$ cat src/rtl/if_id_queue_pkg.sv
// Shared definitions for the IF->ID decoupling queue.
//  - STALL_W / stall_e : stall-code bus width and encodings (Pass/Hold/Bubb); 2'b11 acts as Hold
//  - *_DEF             : default widths and depth
//  - pkt_width()       : stored packet width {pc, inst, predict, next_pc}
package if_id_queue_pkg;

    localparam int unsigned STALL_W    = 2;
    localparam int unsigned ADDR_W_DEF = 32;
    localparam int unsigned INST_W_DEF = 32;
    localparam int unsigned DEPTH_DEF  = 4;

    typedef enum logic [STALL_W-1:0] {
        STALL_PASS = 2'b00,
        STALL_HOLD = 2'b01,
        STALL_BUBB = 2'b10
    } stall_e;

    // Width of one stored packet: two addresses, one instruction, predict bit
    function automatic int unsigned pkt_width(input int unsigned addr_w, input int unsigned inst_w);
        return 2 * addr_w + inst_w + 1;
    endfunction

endpackage

$ cat src/rtl/if_id_queue_if.sv
// Handshake/bus bundle between IF, the queue and ID.
//  master : IF producer + ID consumer (drives in_valid/payload_i/out_ready)
//  slave  : the queue (drives in_ready, out_valid, payload_o, count_o)
interface if_id_queue_if
    import if_id_queue_pkg::*;
#(
    parameter int unsigned ADDR_W = ADDR_W_DEF,
    parameter int unsigned INST_W = INST_W_DEF,
    parameter int unsigned DEPTH  = DEPTH_DEF
);
    localparam int unsigned CNT_W = $clog2(DEPTH) + 1;

    logic              in_valid;
    logic              in_ready;
    logic [ADDR_W-1:0] pc_i;
    logic [INST_W-1:0] inst_i;
    logic              predict_i;
    logic [ADDR_W-1:0] next_pc_i;

    logic              out_valid;
    logic              out_ready;
    logic [ADDR_W-1:0] pc_o;
    logic [INST_W-1:0] inst_o;
    logic              predict_o;
    logic [ADDR_W-1:0] next_pc_o;
    logic [CNT_W-1:0]  count_o;

    modport master (
        output in_valid, pc_i, inst_i, predict_i, next_pc_i, out_ready,
        input  in_ready, out_valid, pc_o, inst_o, predict_o, next_pc_o, count_o
    );

    modport slave (
        input  in_valid, pc_i, inst_i, predict_i, next_pc_i, out_ready,
        output in_ready, out_valid, pc_o, inst_o, predict_o, next_pc_o, count_o
    );

endinterface

$ cat src/rtl/if_id_fifo_mem.sv
// Packet storage for the IF->ID queue: DEPTH x WIDTH register array,
// one synchronous write port, one asynchronous read port. Not reset.
//  clk, we, waddr, wdata : write port
//  raddr, rdata          : combinational read port
module if_id_fifo_mem #(
    parameter int unsigned DEPTH = 4,
    parameter int unsigned WIDTH = 97,
    parameter int unsigned PTR_W = $clog2(DEPTH)
) (
    input  logic             clk,
    input  logic             we,
    input  logic [PTR_W-1:0] waddr,
    input  logic [WIDTH-1:0] wdata,
    input  logic [PTR_W-1:0] raddr,
    output logic [WIDTH-1:0] rdata
);

    logic [WIDTH-1:0] mem [DEPTH];

    always_ff @(posedge clk) begin
        if (we) begin
            mem[waddr] <= wdata;
        end
    end

    assign rdata = mem[raddr];

endmodule

$ cat src/rtl/if_id_queue.sv
// IF->ID decoupling queue: DEPTH-entry FIFO of {pc, inst, predict, next_pc}
// with valid/ready on both sides, stall-code decode and branch_error flush.
//  clk, rst            : clock, synchronous active-high reset
//  stall               : ID-side stall code (Pass / Hold / Bubb, other = Hold)
//  branch_error        : flush queue and drop same-cycle incoming packet
//  bus (slave modport) : in_valid/in_ready/payload_i, out_valid/out_ready/payload_o, count_o
// Optional build macro IFQ_BYPASS_EN: an empty queue under Pass with
// out_ready=1 forwards the incoming packet combinationally without storing it.
module if_id_queue
    import if_id_queue_pkg::*;
#(
    parameter int unsigned ADDR_W = ADDR_W_DEF,
    parameter int unsigned INST_W = INST_W_DEF,
    parameter int unsigned DEPTH  = DEPTH_DEF
) (
    input  logic               clk,
    input  logic               rst,
    input  logic [STALL_W-1:0] stall,
    input  logic               branch_error,
    if_id_queue_if.slave       bus
);

    localparam int unsigned PTR_W = $clog2(DEPTH);
    localparam int unsigned CNT_W = PTR_W + 1;
    localparam int unsigned PKT_W = pkt_width(ADDR_W, INST_W);

    logic [PTR_W-1:0] wr_ptr, wr_ptr_nxt;
    logic [PTR_W-1:0] rd_ptr, rd_ptr_nxt;
    logic [CNT_W-1:0] count, count_nxt;

    logic             is_empty, is_full, pass, bubb;
    logic             bypass_take, enq, deq, out_valid;
    logic [PKT_W-1:0] in_pkt, head_pkt, out_pkt;

    assign in_pkt = {bus.pc_i, bus.inst_i, bus.predict_i, bus.next_pc_i};

    if_id_fifo_mem #(
        .DEPTH (DEPTH),
        .WIDTH (PKT_W),
        .PTR_W (PTR_W)
    ) u_mem (
        .clk   (clk),
        .we    (enq),
        .waddr (wr_ptr),
        .wdata (in_pkt),
        .raddr (rd_ptr),
        .rdata (head_pkt)
    );

    // Handshake decode and next-state computation
    always_comb begin
        is_empty    = (count == '0);
        is_full     = (count == CNT_W'(DEPTH));
        pass        = (stall == STALL_PASS);
        bubb        = (stall == STALL_BUBB);
        bypass_take = 1'b0;
        out_valid   = !is_empty && !bubb;
        out_pkt     = head_pkt;

`ifdef IFQ_BYPASS_EN
        // Empty and ready to consume: present the IF packet in the same cycle
        if (is_empty && pass && bus.out_ready) begin
            out_valid   = bus.in_valid && !branch_error;
            out_pkt     = in_pkt;
            bypass_take = bus.in_valid && !branch_error;
        end
`endif

        // Dequeue only from stored entries; a bypassed packet is never stored
        deq = !is_empty && !bubb && bus.out_ready && pass && !branch_error;
        enq = bus.in_valid && !is_full && !branch_error && !bypass_take;

        wr_ptr_nxt = wr_ptr;
        rd_ptr_nxt = rd_ptr;
        count_nxt  = count;
        if (branch_error) begin
            wr_ptr_nxt = '0;
            rd_ptr_nxt = '0;
            count_nxt  = '0;
        end else begin
            if (enq) wr_ptr_nxt = wr_ptr + PTR_W'(1);
            if (deq) rd_ptr_nxt = rd_ptr + PTR_W'(1);
            case ({enq, deq})
                2'b10:   count_nxt = count + CNT_W'(1);
                2'b01:   count_nxt = count - CNT_W'(1);
                default: count_nxt = count;
            endcase
        end

        if (!out_valid) begin
            out_pkt = '0;
        end
    end

    // Pointer / occupancy state
    always_ff @(posedge clk) begin
        if (rst) begin
            wr_ptr <= '0;
            rd_ptr <= '0;
            count  <= '0;
        end else begin
            wr_ptr <= wr_ptr_nxt;
            rd_ptr <= rd_ptr_nxt;
            count  <= count_nxt;
        end
    end

    assign bus.in_ready  = !is_full;
    assign bus.out_valid = out_valid;
    assign bus.count_o   = count;
    assign {bus.pc_o, bus.inst_o, bus.predict_o, bus.next_pc_o} = out_pkt;

endmodule

$ cat src/flat_wrapper.sv
// flat-port wrapper written by rule: the top's interface ports become plain ports
module if_id_queue_flat import if_id_queue_pkg::*;
#(
    parameter int unsigned ADDR_W = ADDR_W_DEF,
    parameter int unsigned INST_W = INST_W_DEF,
    parameter int unsigned DEPTH  = DEPTH_DEF
)
  (clk, rst, stall, branch_error, bus_in_valid, bus_pc_i, bus_inst_i, bus_predict_i, bus_next_pc_i, bus_out_ready, bus_in_ready, bus_out_valid, bus_pc_o, bus_inst_o, bus_predict_o, bus_next_pc_o, bus_count_o);
  if_id_queue_if #(.ADDR_W(ADDR_W), .INST_W(INST_W), .DEPTH(DEPTH)) bus_i ();
  input  logic clk;
  input  logic rst;
  input  logic [STALL_W-1:0] stall;
  input  logic branch_error;
  input wire logic [$bits(bus_i.in_valid)-1:0] bus_in_valid;
  input wire logic [$bits(bus_i.pc_i)-1:0] bus_pc_i;
  input wire logic [$bits(bus_i.inst_i)-1:0] bus_inst_i;
  input wire logic [$bits(bus_i.predict_i)-1:0] bus_predict_i;
  input wire logic [$bits(bus_i.next_pc_i)-1:0] bus_next_pc_i;
  input wire logic [$bits(bus_i.out_ready)-1:0] bus_out_ready;
  output wire logic [$bits(bus_i.in_ready)-1:0] bus_in_ready;
  output wire logic [$bits(bus_i.out_valid)-1:0] bus_out_valid;
  output wire logic [$bits(bus_i.pc_o)-1:0] bus_pc_o;
  output wire logic [$bits(bus_i.inst_o)-1:0] bus_inst_o;
  output wire logic [$bits(bus_i.predict_o)-1:0] bus_predict_o;
  output wire logic [$bits(bus_i.next_pc_o)-1:0] bus_next_pc_o;
  output wire logic [$bits(bus_i.count_o)-1:0] bus_count_o;
  assign bus_i.in_valid = bus_in_valid;
  assign bus_i.pc_i = bus_pc_i;
  assign bus_i.inst_i = bus_inst_i;
  assign bus_i.predict_i = bus_predict_i;
  assign bus_i.next_pc_i = bus_next_pc_i;
  assign bus_i.out_ready = bus_out_ready;
  assign bus_in_ready = bus_i.in_ready;
  assign bus_out_valid = bus_i.out_valid;
  assign bus_pc_o = bus_i.pc_o;
  assign bus_inst_o = bus_i.inst_o;
  assign bus_predict_o = bus_i.predict_o;
  assign bus_next_pc_o = bus_i.next_pc_o;
  assign bus_count_o = bus_i.count_o;
  if_id_queue #(.ADDR_W(ADDR_W), .INST_W(INST_W), .DEPTH(DEPTH)) u_core (.clk(clk), .rst(rst), .stall(stall), .branch_error(branch_error), .bus(bus_i));
endmodule
$ cat config.mk
export PLATFORM = ihp-sg13g2
export DESIGN_NAME = if_id_queue_flat
export DESIGN_NICKNAME = d
export VERILOG_FILES = /design/src/rtl/if_id_queue_pkg.sv /design/src/rtl/if_id_queue_if.sv /design/src/rtl/if_id_fifo_mem.sv /design/src/rtl/if_id_queue.sv /design/src/flat_wrapper.sv
export SDC_FILE = /design/constraint.sdc
export NUM_CORES = 1
export LEC_CHECK = 0
export BUFFER_PORTS_ARGS = -buffer_cell sg13g2_buf_2
export CAP_MARGIN = 20
export CORE_ASPECT_RATIO = 0.6
export CORE_MARGIN = 25
export CORE_UTILIZATION = 50
export DETAILED_ROUTE_END_ITERATION = 10
export PLACE_DENSITY = 0.78
export SLEW_MARGIN = 20
export SYNTH_ARGS = -nofsm -noshare
export SYNTH_HDL_FRONTEND = slang
export SYNTH_SLANG_ARGS = --single-unit
$ cat constraint.sdc
create_clock -name clk -period 1.39 [get_ports clk]
set_input_delay 0.278 -clock clk [delete_from_list [all_inputs] [get_ports clk]]
set_output_delay 0.278 -clock clk [all_outputs]
set_load 0.05 [all_outputs]
==> metrics.sh, run 1 <==
MAX-VDD-IR-DROP_V=0.0269
PERIOD_MINUS_SLACK_PS=1500
CRITICAL-PATH-TOP-DELAY-FAMILY='buffers and inverters'
FLOORPLAN.IO_PINS=206
CTS_INSERTED_BUFFERS=59
TIMING.HOLD.WORST.CLASS='in -> reg'
NUMBER_OF_CELLS_IN_THE_DESIGN_AFTER_PLACEMENT=1798
MIN_FROM='bus_inst_i[2]'
SYN-INSTANCE-COUNT=1110
CRITPATHSLOWESTCELL='sg13g2_dfrbpq_2'
WIRELENGTH_METAL2_UM=34400
DETAIL_ROUTE.WIRELENGTH_UM=60600
POWER_DENSITY_nW_PER_UM2=675
YOSYS_SYNTHESIS_WARNING_COUNT=1
R2R_END='u_core.u_mem.mem[3][1]$_DFFE_PP_'
CELLLEAKAGEPOWER_nW=1750
WORST_HOLD_PATH.ENDPOINT='u_core.u_mem.mem[1][35]$_DFFE_PP_'
RUN_STATUS='finished, violations left'
FLOORPLAN.CORE_AREA_UM2=64900
AREA_DELTA_SYNTH_FINAL_PCT=34.9
WORSTPATHREQUIRED_PS=1110
PLACE.GP.CONGESTION=0.469
DIE_AREA_UM2=94800
FIN_TNS_SETUP_PS=-5750
VIAS=10500
SYNTH_SEQ_CELLS=397
WIDTH_OF_THE_DIE_UM=381
WELL_TAP_COUNT=0
SETUP_VIOLATIONS=94
DIODES_INSERTED=0
LAYOUTNONFILLERINSTCOUNT=1883
NUMBER_OF_DISTINCT_LIBRARY_CELL_VARIANTS_IN_THE_GATE_LEVEL_NETLIST_AFTER_SYNTHESIS=31
LARGEST_NET_DEGREE_AT_THE_START_OF_GLOBAL_ROUTING=9
PWR-SHARE-COMB_PCT=7.2
GRT_PASS1_VIAS=11900
MOST_FREQUENT_CP_CELL='sg13g2_buf_16'
TOP_LIBRARY_CELLS_BY_USAGE_IN_THE_LAYOUT_FILL_AND_TAPS_ASIDE='397 x sg13g2_tiehi, 392 x sg13g2_dfrbpq_1, 389 x sg13g2_mux2_1'
START_UTIL_PCT=50.7
FINALMAXSLEWVIOLATIONS=0
MAX_FREQ_MHz=666
FINALNETCOUNT=1982
CTS_TREE='done'
PATH_CLASS='reg -> out'
WORST_TRAN_PIN_VALUE_PS=192
FIN_CRIT_SH_PCT=108
TIMING.MAX_SLEW.REL_SLACK_PCT=92.3
MAX-CAP-VIOLATIONS=0
MAXIMUM_FANOUT_ALONG_THE_WORST_PATH=8
ANT_NETS=0
POST_SYNTH_INSTANCE_AREA_UM2=32900
GLOBAL_ROUTE_WIRE_LENGTH_BEFORE_REPAIR_UM=91200
HOLD_VIOL=0
PLACEMENTROWS=52
P_SEQ_SHARE_PCT=58.6
BUFFER_PORTS.INSERTED=205
DRC_ERRORS=0
WORSTPATHARRIVAL_PS=1220
TIMING.CRITICAL_PATH.CELLS='buf_16, buf_8, buf_16, mux4_1, and2_2, buf_4'
CRITICAL_PATH.N_BUFFERS_INVERTERS=4
GRT.OVERFLOW.TOTAL=0
DRT-INITIAL-DRC-COUNT=448
WORST-R2R-SETUP-SLACK_PS=40
CTS.HTREE.LEVELS=3
WORSTREGTOREGCELLS=8
CRITICAL_PATH.STARTPOINT_TYPE='flip-flop'
INSERTION_DELAY_TO_THE_LATER_SINK_OF_THE_WORST_SKEW_PAIR_PS=280
POST_DRT_VIA_CELL_RATIO=5.58
CTS.CLK_SLEW.WORST_PATHS_PS=30
WORST_SLACK_PS=-112
GRT_OVERALL_USAGE_PCT=8.28
WORST_PATH_LARGEST_CELL_DELAY_PS=210
DETAILED_PLACE_HPWL_UM=45100
PWR-SHARE-CLK_PCT=34.2
YS_SEQ_AREA_SHARE_PCT=59.1
POSTCTSHOLDBUFS=0
RSZ0062_AT_GRT='yes'
CTSROOTBUFFERMASTER='sg13g2_buf_16'
CRITICAL_PATH.ENDPOINT_TYPE='output pin'
VIOLATIONS='negative setup slack'
SWITCHING_PWR_mW=4.67
DRV_FANOUT=0
GRT_ANTENNA_BEFORE_REPAIR=0
POWER_SWITCHING_SHARE_PCT=15.6
WL_METAL3_UM=25600
SKEW_PS=7.21
TIMING.RR.START='u_core.bus.count_o[2]$_SDFFE_PP0P_'
DETAIL_ROUTE.WL_PER_CELL_UM=32.2
WORSTHOLDPATHCELLS=2
INTERNAL_POWER_mW=25.3
TRITONCTS_NUM_SINKS=397
FIRST_PASS_ITERS=4
DRIVE_GT1_SHARE_PCT=24.9
LAYOUT_COMMONEST_CELL='sg13g2_tiehi'
ROUTED-WL-METAL4_UM=589
AVGSYNTHCELLAREA_UM2=29.6
DIEHEIGHT_UM=249
MAXIMUM_BUFFER_DEPTH_OF_THE_CLOCK_TREE=3
metrics by stage:
step	util [%]	cell area [um^2]	hold WS [ps]	setup slack, ps	power [mW]
after floorplan	-	35800	293	5.25	18.9
after global placement	59.8	38800	308	-62.8	19.6
after detailed placement	59.8	38800	309	-53.0	19.6
after CTS	67.6	43900	158	-166	30.0
after global routing	68.4	44400	161	-206	30.7
final	68.4	44400	210	-112	30.0
state kept, by name (all words and copies together), names as in the netlist, named ones only:
register	cells
u_core.u_mem.mem	388
u_core.wr_ptr	2
u_core.bus.count_o	3
u_core.rd_ptr	2
synth_stat cells:
library cell,number,share of area (%)
sg13g2_mux4_1,97,11
sg13g2_nor3_2,2,0.099
sg13g2_nand2_1,2,0.044
sg13g2_nor2_1,8,0.18
sg13g2_a21oi_2,1,0.044
sg13g2_dfrbpq_1,397,59
sg13g2_nor3_1,3,0.083
sg13g2_nand3b_1,1,0.039
sg13g2_nor4_1,4,0.13
sg13g2_buf_4,26,1.1
sg13g2_mux2_1,389,21
sg13g2_buf_16,5,0.69
sg13g2_and2_1,97,2.7
sg13g2_xnor2_1,4,0.18
sg13g2_a21oi_1,4,0.11
sg13g2_buf_8,19,1.4
sg13g2_nor2b_1,1,0.028
sg13g2_nand3_1,2,0.055
sg13g2_a221oi_1,2,0.088
sg13g2_tiehi,1,0.022
sg13g2_and4_1,2,0.088
sg13g2_a21o_1,1,0.039
sg13g2_or2_1,2,0.055
sg13g2_nand2b_1,2,0.055
sg13g2_nand2b_2,1,0.044
sg13g2_and3_1,1,0.039
sg13g2_inv_1,4,0.066
sg13g2_buf_2,13,0.36
sg13g2_nor2b_2,1,0.039
sg13g2_o21ai_1,1,0.028
sg13g2_buf_1,17,0.38
per-layer routing:
layer	track usage [%]	part of all wire, %	up-vias
Metal5	0	0.0033	-
Metal4	0	0.97	2
Metal3	13.2	42	84
Metal2	20.6	57	4760
Metal1	-	-	5659
worst max path at each step:
stage	slack (ps)	startpoint	cells after the start	to
finish	-110	flip-flop	6	bus_pc_o[25]
global route	-210	flip-flop	6	bus_pc_o[25]
CTS	-170	flip-flop	6	bus_pc_o[28]
detailed placement	-50	stall[0]	8	bus_inst_o[0]
global placement	-60	stall[0]	8	bus_inst_o[0]
floorplan	5	u_core.bus.count_o[0]$_SDFFE_PP0P_	7	bus_pc_o[10]
worst register-to-register path, stage delays in order, from the launching register on:
cell and delay (ps):
sg13g2_dfrbpq_2 190, sg13g2_buf_1 80, sg13g2_nor2b_2 160, sg13g2_a21oi_2 100, sg13g2_nand3_1 60, sg13g2_buf_4 110, sg13g2_buf_4 130, sg13g2_buf_2 200
sg13g2_mux2_1 210
power groups by stage:
| stage | clock (mW) | combinational [mW] | sequential [mW] |
|---|---|---|---|
| finish | 10.3 | 2.16 | 17.5 |
| floorplan | 0 | 1.47 | 17.5 |
| global route | 10.8 | 2.34 | 17.6 |
| detailed placement | 0 | 1.96 | 17.7 |
| global placement | 0 | 1.93 | 17.6 |
| CTS | 10.3 | 2.12 | 17.6 |
cell type report:
class                      instances  area [um^2]
fill                            2582        20500
sequential                       397        19500
multi-input combinational        628        12200
timing repair buffer             391         6820
clock buffer                      66         2970
tie                              397         2880
inverter                           4         23.6
logic make-up (layout without fill, tap and decap cells):
family	Yosys count	count (layout)	share of synthesized area (%)
buffers and inverters	84	461	4.00
DFF	397	397	59.1
AOI/OAI and AO/OA	9	9	0.309
and+or+nand+nor	129	129	3.65
other	1	397	0.0221
xor gates and xnor gates	4	4	0.177
muxes	486	486	32.7
repair_timing:
action                     CTS  global route
resized for setup          247            53
setup buffers               12             7
setup endpoints to repair   98           134
pin swaps                   32             9
Power figures use the tool's default switching activity.
==> run 2: changes to the inputs <==
==> constraint.sdc (replaced) <==
create_clock -name clk -period 1.45 [get_ports clk]
set_input_delay 0.29 -clock clk [delete_from_list [all_inputs] [get_ports clk]]
set_output_delay 0.29 -clock clk [all_outputs]
set_load 0.05 [all_outputs]
==> run 2 against run 1 <==
The run still ends with negative setup slack unresolved. Non-clock buffer count down 27. Power shrank 4.5%. Sequential share of layout area up 1.5 points. Via count is 0.20% higher. Critical endpoint is now bus_inst_o[5]. Clock power down 5%. Clock skew shrank 3.0 ps. Worst setup slack improved by 46 ps. Wire length fell by 0.43%. First-iteration DRC count is 8.0% higher. Sequential power fell by 4%.
==> metrics.sh, run 2 (synthesis gave the netlist of run 1 again) <==
PLACE.GP.CONGESTION=0.475  # was 0.469
MAXIMUM_FANOUT_ALONG_THE_WORST_PATH=8  # unchanged
TRITONCTS_NUM_SINKS=397  # unchanged
PWR-SHARE-CLK_PCT=34.3  # was 34.2%
CRITICAL_PATH.ENDPOINT_TYPE='output pin'  # unchanged
POWER_DENSITY_nW_PER_UM2=667  # was 675 nW/um^2
INTERNAL_POWER_mW=24.2  # was 25.3 mW
INSERTION_DELAY_TO_THE_LATER_SINK_OF_THE_WORST_SKEW_PAIR_PS=280  # about the same
WL_METAL3_UM=25900  # was 25600 um
DETAIL_ROUTE.WIRELENGTH_UM=60300  # was 60600 um
CELLLEAKAGEPOWER_nW=1780  # was 1750 nW
POSTPLACECELLAREA_UM2=38100  # was 38800 um^2
MAX_FREQ_MHz=660
FINALMAXSLEWVIOLATIONS=0  # unchanged
FLIP_FLOP_COUNT_OF_THE_LARGEST_REGISTER_AFTER_LAYOUT=388  # unchanged
WELL_TAP_COUNT=0  # unchanged
CTS_INSERTED_BUFFERS=59  # unchanged
WORST_TRAN_PIN_VALUE_PS=190  # was 192 ps
SETUP_VIOLATIONS=60  # was 94
FLOORPLAN.IO_PINS=206  # unchanged
CRITICAL_PATH.STARTPOINT_TYPE='flip-flop'  # unchanged
FINALINSTANCEAREA_UM2=42900  # was 44400 um^2
DIEHEIGHT_UM=249  # unchanged
FIN_CRIT_SH_PCT=105
CTS.HTREE.LEVELS=3  # unchanged
SWITCHING_PWR_mW=4.44  # was 4.67 mW
DRC_ERRORS=0  # unchanged
FIRST_PASS_ITERS=4  # unchanged
PERIOD_MINUS_SLACK_PS=1520
MAX_FLOP_REGISTER='u_core.u_mem.mem'  # unchanged
DRV_FANOUT=0  # unchanged
FINALNETCOUNT=1955  # was 1982
WORSTPATHREQUIRED_PS=1160  # was 1110 ps
WORSTREGTOREGCELLS=8  # unchanged
PLACEMENTROWS=52  # unchanged
TOP_LAYER='Metal5'  # unchanged
GLOBAL_ROUTE_WIRE_LENGTH_BEFORE_REPAIR_UM=90400  # was 91200 um
HOLD_VIOL=0  # unchanged
ANT_NETS=0  # unchanged
FLOORPLAN.CORE_AREA_UM2=64900  # unchanged
NUMBER_OF_CELLS_IN_THE_DESIGN_AFTER_PLACEMENT=1772  # was 1798
CTSROOTBUFFERMASTER='sg13g2_buf_16'  # unchanged
DETAILED_PLACE_HPWL_UM=46500  # was 45100 um
TIMING.HOLD.WORST.CLASS='in -> reg'  # unchanged
GRT_ANTENNA_BEFORE_REPAIR=0  # unchanged
GRT_OVERALL_USAGE_PCT=8.20  # was 8.28%
LAYOUTNONFILLERINSTCOUNT=1856  # was 1883
POSTCTSHOLDBUFS=0  # unchanged
DRT-INITIAL-DRC-COUNT=484  # was 448
MIN_FROM='bus_inst_i[2]'  # unchanged
POST_DRT_VIA_CELL_RATIO=5.67  # was 5.58
DIODES_INSERTED=0  # unchanged
P_SEQ_SHARE_PCT=58.8  # was 58.6%
CTS_TREE='done'  # unchanged
DETAIL_ROUTE.WL_PER_CELL_UM=32.5  # was 32.2 um
PWR-SHARE-COMB_PCT=6.9  # was 7.2%
DIE_AREA_UM2=94800  # unchanged
WIRELENGTH_METAL2_UM=33800  # was 34400 um
GRT.OVERFLOW.TOTAL=0  # unchanged
SKEW_PS=4.18  # was 7.21 ps
GRT_PASS1_VIAS=11900  # about the same
LAYOUT_COMMONEST_CELL='sg13g2_tiehi'  # unchanged
VIAS=10500  # about the same
START_UTIL_PCT=50.7  # unchanged
RSZ0062_AT_GRT='yes'  # unchanged
CTS.CLK_SLEW.WORST_PATHS_PS=30  # about the same
DESIGN_POWER_TOTAL_mW=28.6  # was 30.0 mW
DRIVE_GT1_SHARE_PCT=23.0  # was 24.9%
PLACE_WS_PS=-4.47  # was -53.0 ps
PATH_CLASS='reg -> out'  # unchanged
WIDTH_OF_THE_DIE_UM=381  # unchanged
LARGEST_NET_DEGREE_AT_THE_START_OF_GLOBAL_ROUTING=9  # unchanged
TIMING.MAX_SLEW.REL_SLACK_PCT=92.4  # was 92.3%
WORST_SLACK_PS=-66.1  # was -112 ps
POWER_SWITCHING_SHARE_PCT=15.5  # was 15.6%
MAXIMUM_BUFFER_DEPTH_OF_THE_CLOCK_TREE=3  # unchanged
VIOLATIONS='negative setup slack'  # unchanged
FIN_TNS_SETUP_PS=-1230  # was -5750 ps
MAX-CAP-VIOLATIONS=0  # unchanged
HOLD_SLACK_PS=222  # was 210 ps
MAX-VDD-IR-DROP_V=0.00572  # was 0.0269 V
RUN_STATUS='finished, violations left'  # unchanged
FINAL_UTIL_PCT=66.1  # was 68.4%
AREA_DELTA_SYNTH_FINAL_PCT=30.4  # was 34.9%
NFILLCELLS=2728  # was 2582
ROUTED-WL-METAL4_UM=606  # was 589 um
TOP_LIBRARY_CELLS_BY_USAGE_IN_THE_LAYOUT_FILL_AND_TAPS_ASIDE='397 x sg13g2_tiehi, 392 x sg13g2_dfrbpq_1, 389 x sg13g2_mux2_1'  # unchanged
BUFFER_PORTS.INSERTED=205  # unchanged
TIMING.RR.START='u_core.bus.count_o[2]$_SDFFE_PP0P_'  # unchanged
WORSTHOLDPATHCELLS=2  # unchanged
WORSTPATHARRIVAL_PS=1230  # was 1220 ps
-- run 2: cell count changes in the layout (fill, tap and decap cells not counted), sizes merged --
| cell | delta |
|---|---|
| buf | -27 |
-- run 2: final timing paths --
check	to	slack, ps
min reg2reg	u_core.u_mem.mem[1][9]$_DFFE_PP_	320
max	bus_inst_o[5]	-70
min	u_core.u_mem.mem[0][35]$_DFFE_PP_	220
max reg2reg	u_core.u_mem.mem[0][56]$_DFFE_PP_	60
-- run 2: repair_timing --
item                                    4_1_cts  5_1_grt
setup buffers                                14        7
gates resized for setup                     160       78
endpoints found under the setup margin       98      167
pin swaps                                     2        6
-- run 2: final cells by class --
class                      count  area (um^2)  share of cell area, %
sequential                   397        19500                   45.4
tie                          397         2880                   6.72
timing repair buffer         364         5380                   12.5
clock buffer                  66         2970                   6.93
inverter                       4         23.6                 0.0550
multi-input combinational    628        12200                   28.4
-- run 2: layer usage --
| layer | track usage, % | vias to the layer above |
|---|---|---|
| Metal5 | 0 | - |
| Metal4 | 0.0626 | 4 |
| Metal3 | 13.2 | 95 |
| Metal2 | 20.2 | 4832 |
| Metal1 | - | 5595 |
-- run 2: power by group through the flow --
stage	combinational, mW	sequential (mW)	clock [mW]
2_1_floorplan	1.41	16.8	0
3_3_place_gp	1.81	16.9	0
3_5_place_dp	1.85	16.9	0
4_1_cts	1.92	16.8	9.89
5_1_grt	2.13	16.9	10.3
6_report	1.97	16.8	9.80
-- run 2: critical path, stage by stage (launching register included) --
cell             delay (ps)
sg13g2_dfrbpq_2         220
sg13g2_buf_8            120
sg13g2_buf_8            110
sg13g2_mux4_1           280
sg13g2_and2_1           110
sg13g2_buf_4            100
==> run 3: changes to the inputs <==
--- a/config.mk
+++ b/config.mk
@@ -5,7 +5,7 @@
 export SDC_FILE = /design/constraint.sdc
 export NUM_CORES = 1
 export LEC_CHECK = 0
-export BUFFER_PORTS_ARGS = -buffer_cell sg13g2_buf_2
+export BUFFER_PORTS_ARGS = -buffer_cell sg13g2_buf_1
 export CAP_MARGIN = 20
 export CORE_ASPECT_RATIO = 0.6
 export CORE_MARGIN = 25
==> run 3 against run 2 <==
The run still ends with negative setup slack unresolved. Die area is the same. Sequential share of layout area shrank 1.5 points. Wire length grew 1.9%. Via count grew 1.9%. Largest cell class unchanged.
==> metrics.sh, run 3 (synthesis gave the netlist of run 1 again) <==
WORST-R2R-SETUP-SLACK_PS=30  # was 60 ps
MULTI_INPUT_AREA_UM2=12200  # about the same
MAX_FLOP_REGISTER='u_core.u_mem.mem'  # unchanged
DRV_FANOUT=0  # unchanged
MAX-CAP-VIOLATIONS=0  # unchanged
GLOBAL_ROUTE_WIRE_LENGTH_BEFORE_REPAIR_UM=91400  # was 90400 um
DRT-INITIAL-DRC-COUNT=477  # was 484
RUN_STATUS='finished, violations left'  # unchanged
BUFFER_PORTS.INSERTED=205  # unchanged
FINALMAXSLEWVIOLATIONS=0  # unchanged
CTS.CLK_SLEW.WORST_PATHS_PS=30  # about the same
WL_METAL3_UM=25800  # was 25900 um
DRIVE_GT1_SHARE_PCT=18.9  # was 23.0%
TIMING.HOLD.WORST.CLASS='in -> reg'  # unchanged
TOP_LAYER='Metal4'  # was Metal5
DETAILED_PLACE_HPWL_UM=45900  # was 46500 um
DRC_ERRORS=0  # unchanged
VIAS=10700  # was 10.5k
CRITICAL_PATH.STARTPOINT_TYPE='flip-flop'  # unchanged
WIRELENGTH_METAL2_UM=34600  # was 33800 um
SEQUENTIAL_CELL_AREA_UM2=19500  # about the same
CRITICAL-PATH-TOP-DELAY-FAMILY='buffers and inverters'  # unchanged
INSERTION_DELAY_TO_THE_LATER_SINK_OF_THE_WORST_SKEW_PAIR_PS=280  # about the same
FLIP_FLOP_COUNT_OF_THE_LARGEST_REGISTER_AFTER_LAYOUT=388  # unchanged
DIODES_INSERTED=0  # unchanged
WORSTPATHREQUIRED_PS=1160  # about the same
GRT.OVERFLOW.TOTAL=0  # unchanged
WORSTPATHARRIVAL_PS=1230  # about the same
GRT_ANTENNA_BEFORE_REPAIR=0  # unchanged
CTS_INSERTED_BUFFERS=59  # unchanged
WORST_SLACK_PS=-67.0  # was -66.1 ps
CRITICAL_PATH.N_BUFFERS_INVERTERS=4  # was 3
GRT_OVERALL_USAGE_PCT=8.25  # was 8.20%
TIMING.CRITICAL_PATH.CELLS='buf_16, buf_2, buf_16, mux4_1, and2_1, buf_8'  # was buf_8, buf_8, mux4_1, and2_1, buf_4
HOLD_VIOL=0  # unchanged
CTS_TREE='done'  # unchanged
RSZ0062_AT_GRT='yes'  # unchanged
GRT_PASS1_VIAS=12100  # was 11.9k
NFILLCELLS=2595  # was 2728
FLOORPLAN.IO_PINS=206  # unchanged
FINALNETCOUNT=1982  # was 1955
SETUP_VIOLATIONS=88  # was 60
POWER_DENSITY_nW_PER_UM2=646  # was 667 nW/um^2
PLACE.GP.CONGESTION=0.474  # was 0.475
POSTPLACECELLAREA_UM2=39600  # was 38100 um^2
FLOORPLAN.CORE_AREA_UM2=64900  # unchanged
TRITONCTS_NUM_SINKS=397  # unchanged
PERIOD_MINUS_SLACK_PS=1520  # about the same
MAX_FREQ_MHz=659  # was 660 MHz
CRITICAL_PATH.ENDPOINT_TYPE='output pin'  # unchanged
PLACEMENTROWS=52  # unchanged
DIE_AREA_UM2=94800  # unchanged
MAXIMUM_FANOUT_ALONG_THE_WORST_PATH=7  # was 8
ANT_NETS=0  # unchanged
DIEHEIGHT_UM=249  # unchanged
LAYOUT_COMMONEST_CELL='sg13g2_tiehi'  # unchanged
CTSROOTBUFFERMASTER='sg13g2_buf_16'  # unchanged
MAXIMUM_BUFFER_DEPTH_OF_THE_CLOCK_TREE=3  # unchanged
CTS.HTREE.LEVELS=3  # unchanged
TIMING.MAX_SLEW.REL_SLACK_PCT=91.0  # was 92.4%
WIDTH_OF_THE_DIE_UM=381  # unchanged
PATH_CLASS='reg -> out'  # unchanged
DETAIL_ROUTE.WIRELENGTH_UM=61500  # was 60300 um
ROUTED-WL-METAL4_UM=1070  # was 606 um
LARGEST_NET_DEGREE_AT_THE_START_OF_GLOBAL_ROUTING=9  # unchanged
VIOLATIONS='negative setup slack'  # unchanged
MOST_FREQUENT_CP_CELL='sg13g2_buf_16'  # was sg13g2_buf_8
DESIGN_POWER_TOTAL_mW=28.7  # was 28.6 mW
DETAIL_ROUTE.WL_PER_CELL_UM=32.7  # was 32.5 um
MAX-VDD-IR-DROP_V=0.00834  # was 0.00572 V
FIN_CRIT_SH_PCT=105  # about the same
WORST_PATH_LARGEST_CELL_DELAY_PS=230  # was 280 ps
START_UTIL_PCT=50.7  # unchanged
TOP_LIBRARY_CELLS_BY_USAGE_IN_THE_LAYOUT_FILL_AND_TAPS_ASIDE='397 x sg13g2_tiehi, 393 x sg13g2_dfrbpq_1, 389 x sg13g2_mux2_1'  # was 397 x sg13g2_tiehi, 392 x sg13g2_dfrbpq_1, 389 x sg13g2_mux2_1
CELLLEAKAGEPOWER_nW=1740  # was 1780 nW
FIRST_PASS_ITERS=4  # unchanged
AREA_DELTA_SYNTH_FINAL_PCT=35.0  # was 30.4%
POSTCTSHOLDBUFS=0  # unchanged
WELL_TAP_COUNT=0  # unchanged
WORST_TRAN_PIN_VALUE_PS=225  # was 190 ps
CRITPATHSLOWESTCELL='sg13g2_mux4_1'  # unchanged
SKEW_PS=6.96  # was 4.18 ps
FINALINSTANCEAREA_UM2=44400  # was 42900 um^2
POST_DRT_VIA_CELL_RATIO=5.70  # was 5.67
FIN_TNS_SETUP_PS=-2290  # was -1230 ps
==> run 3: report_power, final <==
part           total (mW)  switching, mW  internal, mW
clock network        9.80           3.24          6.56
logic                2.06          0.772          1.29
registers            16.8          0.437          16.4
total                28.7           4.45          24.2
==> run 3: repair_timing <==
item / CTS / global route
resized for setup: 74 / 111
setup buffers: 21 / 24
pin swaps: 38 / 31
setup endpoints to repair: 98 / 321
==> run 3: metrics by stage <==
stage / worst slack [ps] / hold slack, ps / utilization (%) / std cells
floorplan: 10.6 / 293 / - / 1506
global placement: -6.12 / 308 / 60.9 / 1779
detailed placement: -28.1 / 309 / 60.9 / 1779
CTS: -132 / 171 / 66.9 / 1866
global route: -172 / 200 / 68.4 / 1883
finish: -67.0 / 223 / 68.4 / 1883
==> run 3: routing by layer <==
| metal | track usage [%] | vias up |
|---|---|---|
| Metal1 | - | 5648 |
| Metal2 | 20.8 | 4996 |
| Metal3 | 12.9 | 87 |
| Metal4 | 0.103 | 0 |
| Metal5 | 0 | - |
==> run 3: final timing paths <==
kind                                       from                                 end  cells past startpoint
min                                         rst  u_core.bus.count_o[2]$_SDFFE_PP0P_                      3
min reg2reg   u_core.u_mem.mem[2][16]$_DFFE_PP_   u_core.u_mem.mem[2][16]$_DFFE_PP_                      1
max                                   flip-flop                      bus_inst_o[26]                      6
max reg2reg  u_core.bus.count_o[2]$_SDFFE_PP0P_   u_core.u_mem.mem[1][16]$_DFFE_PP_                      8
==> run 3: layout make-up <==
| cell class | count | area share [%] |
|---|---|---|
| sequential | 397 | 43.8 |
| multi-input combinational | 628 | 27.5 |
| timing repair buffer | 391 | 15.4 |
| clock buffer | 66 | 6.69 |
| inverter | 4 | 0.0490 |
| tie | 397 | 6.49 |
==> run 3: worst register-to-register path: stages, from the launching register on <==
cell             delay (ps)
sg13g2_dfrbpq_2         190
sg13g2_buf_8             80
sg13g2_buf_16            70
sg13g2_nor2b_2          100
sg13g2_a21o_1           160
sg13g2_nor3_2           140
sg13g2_buf_8            130
sg13g2_buf_1            200
sg13g2_mux2_1           220
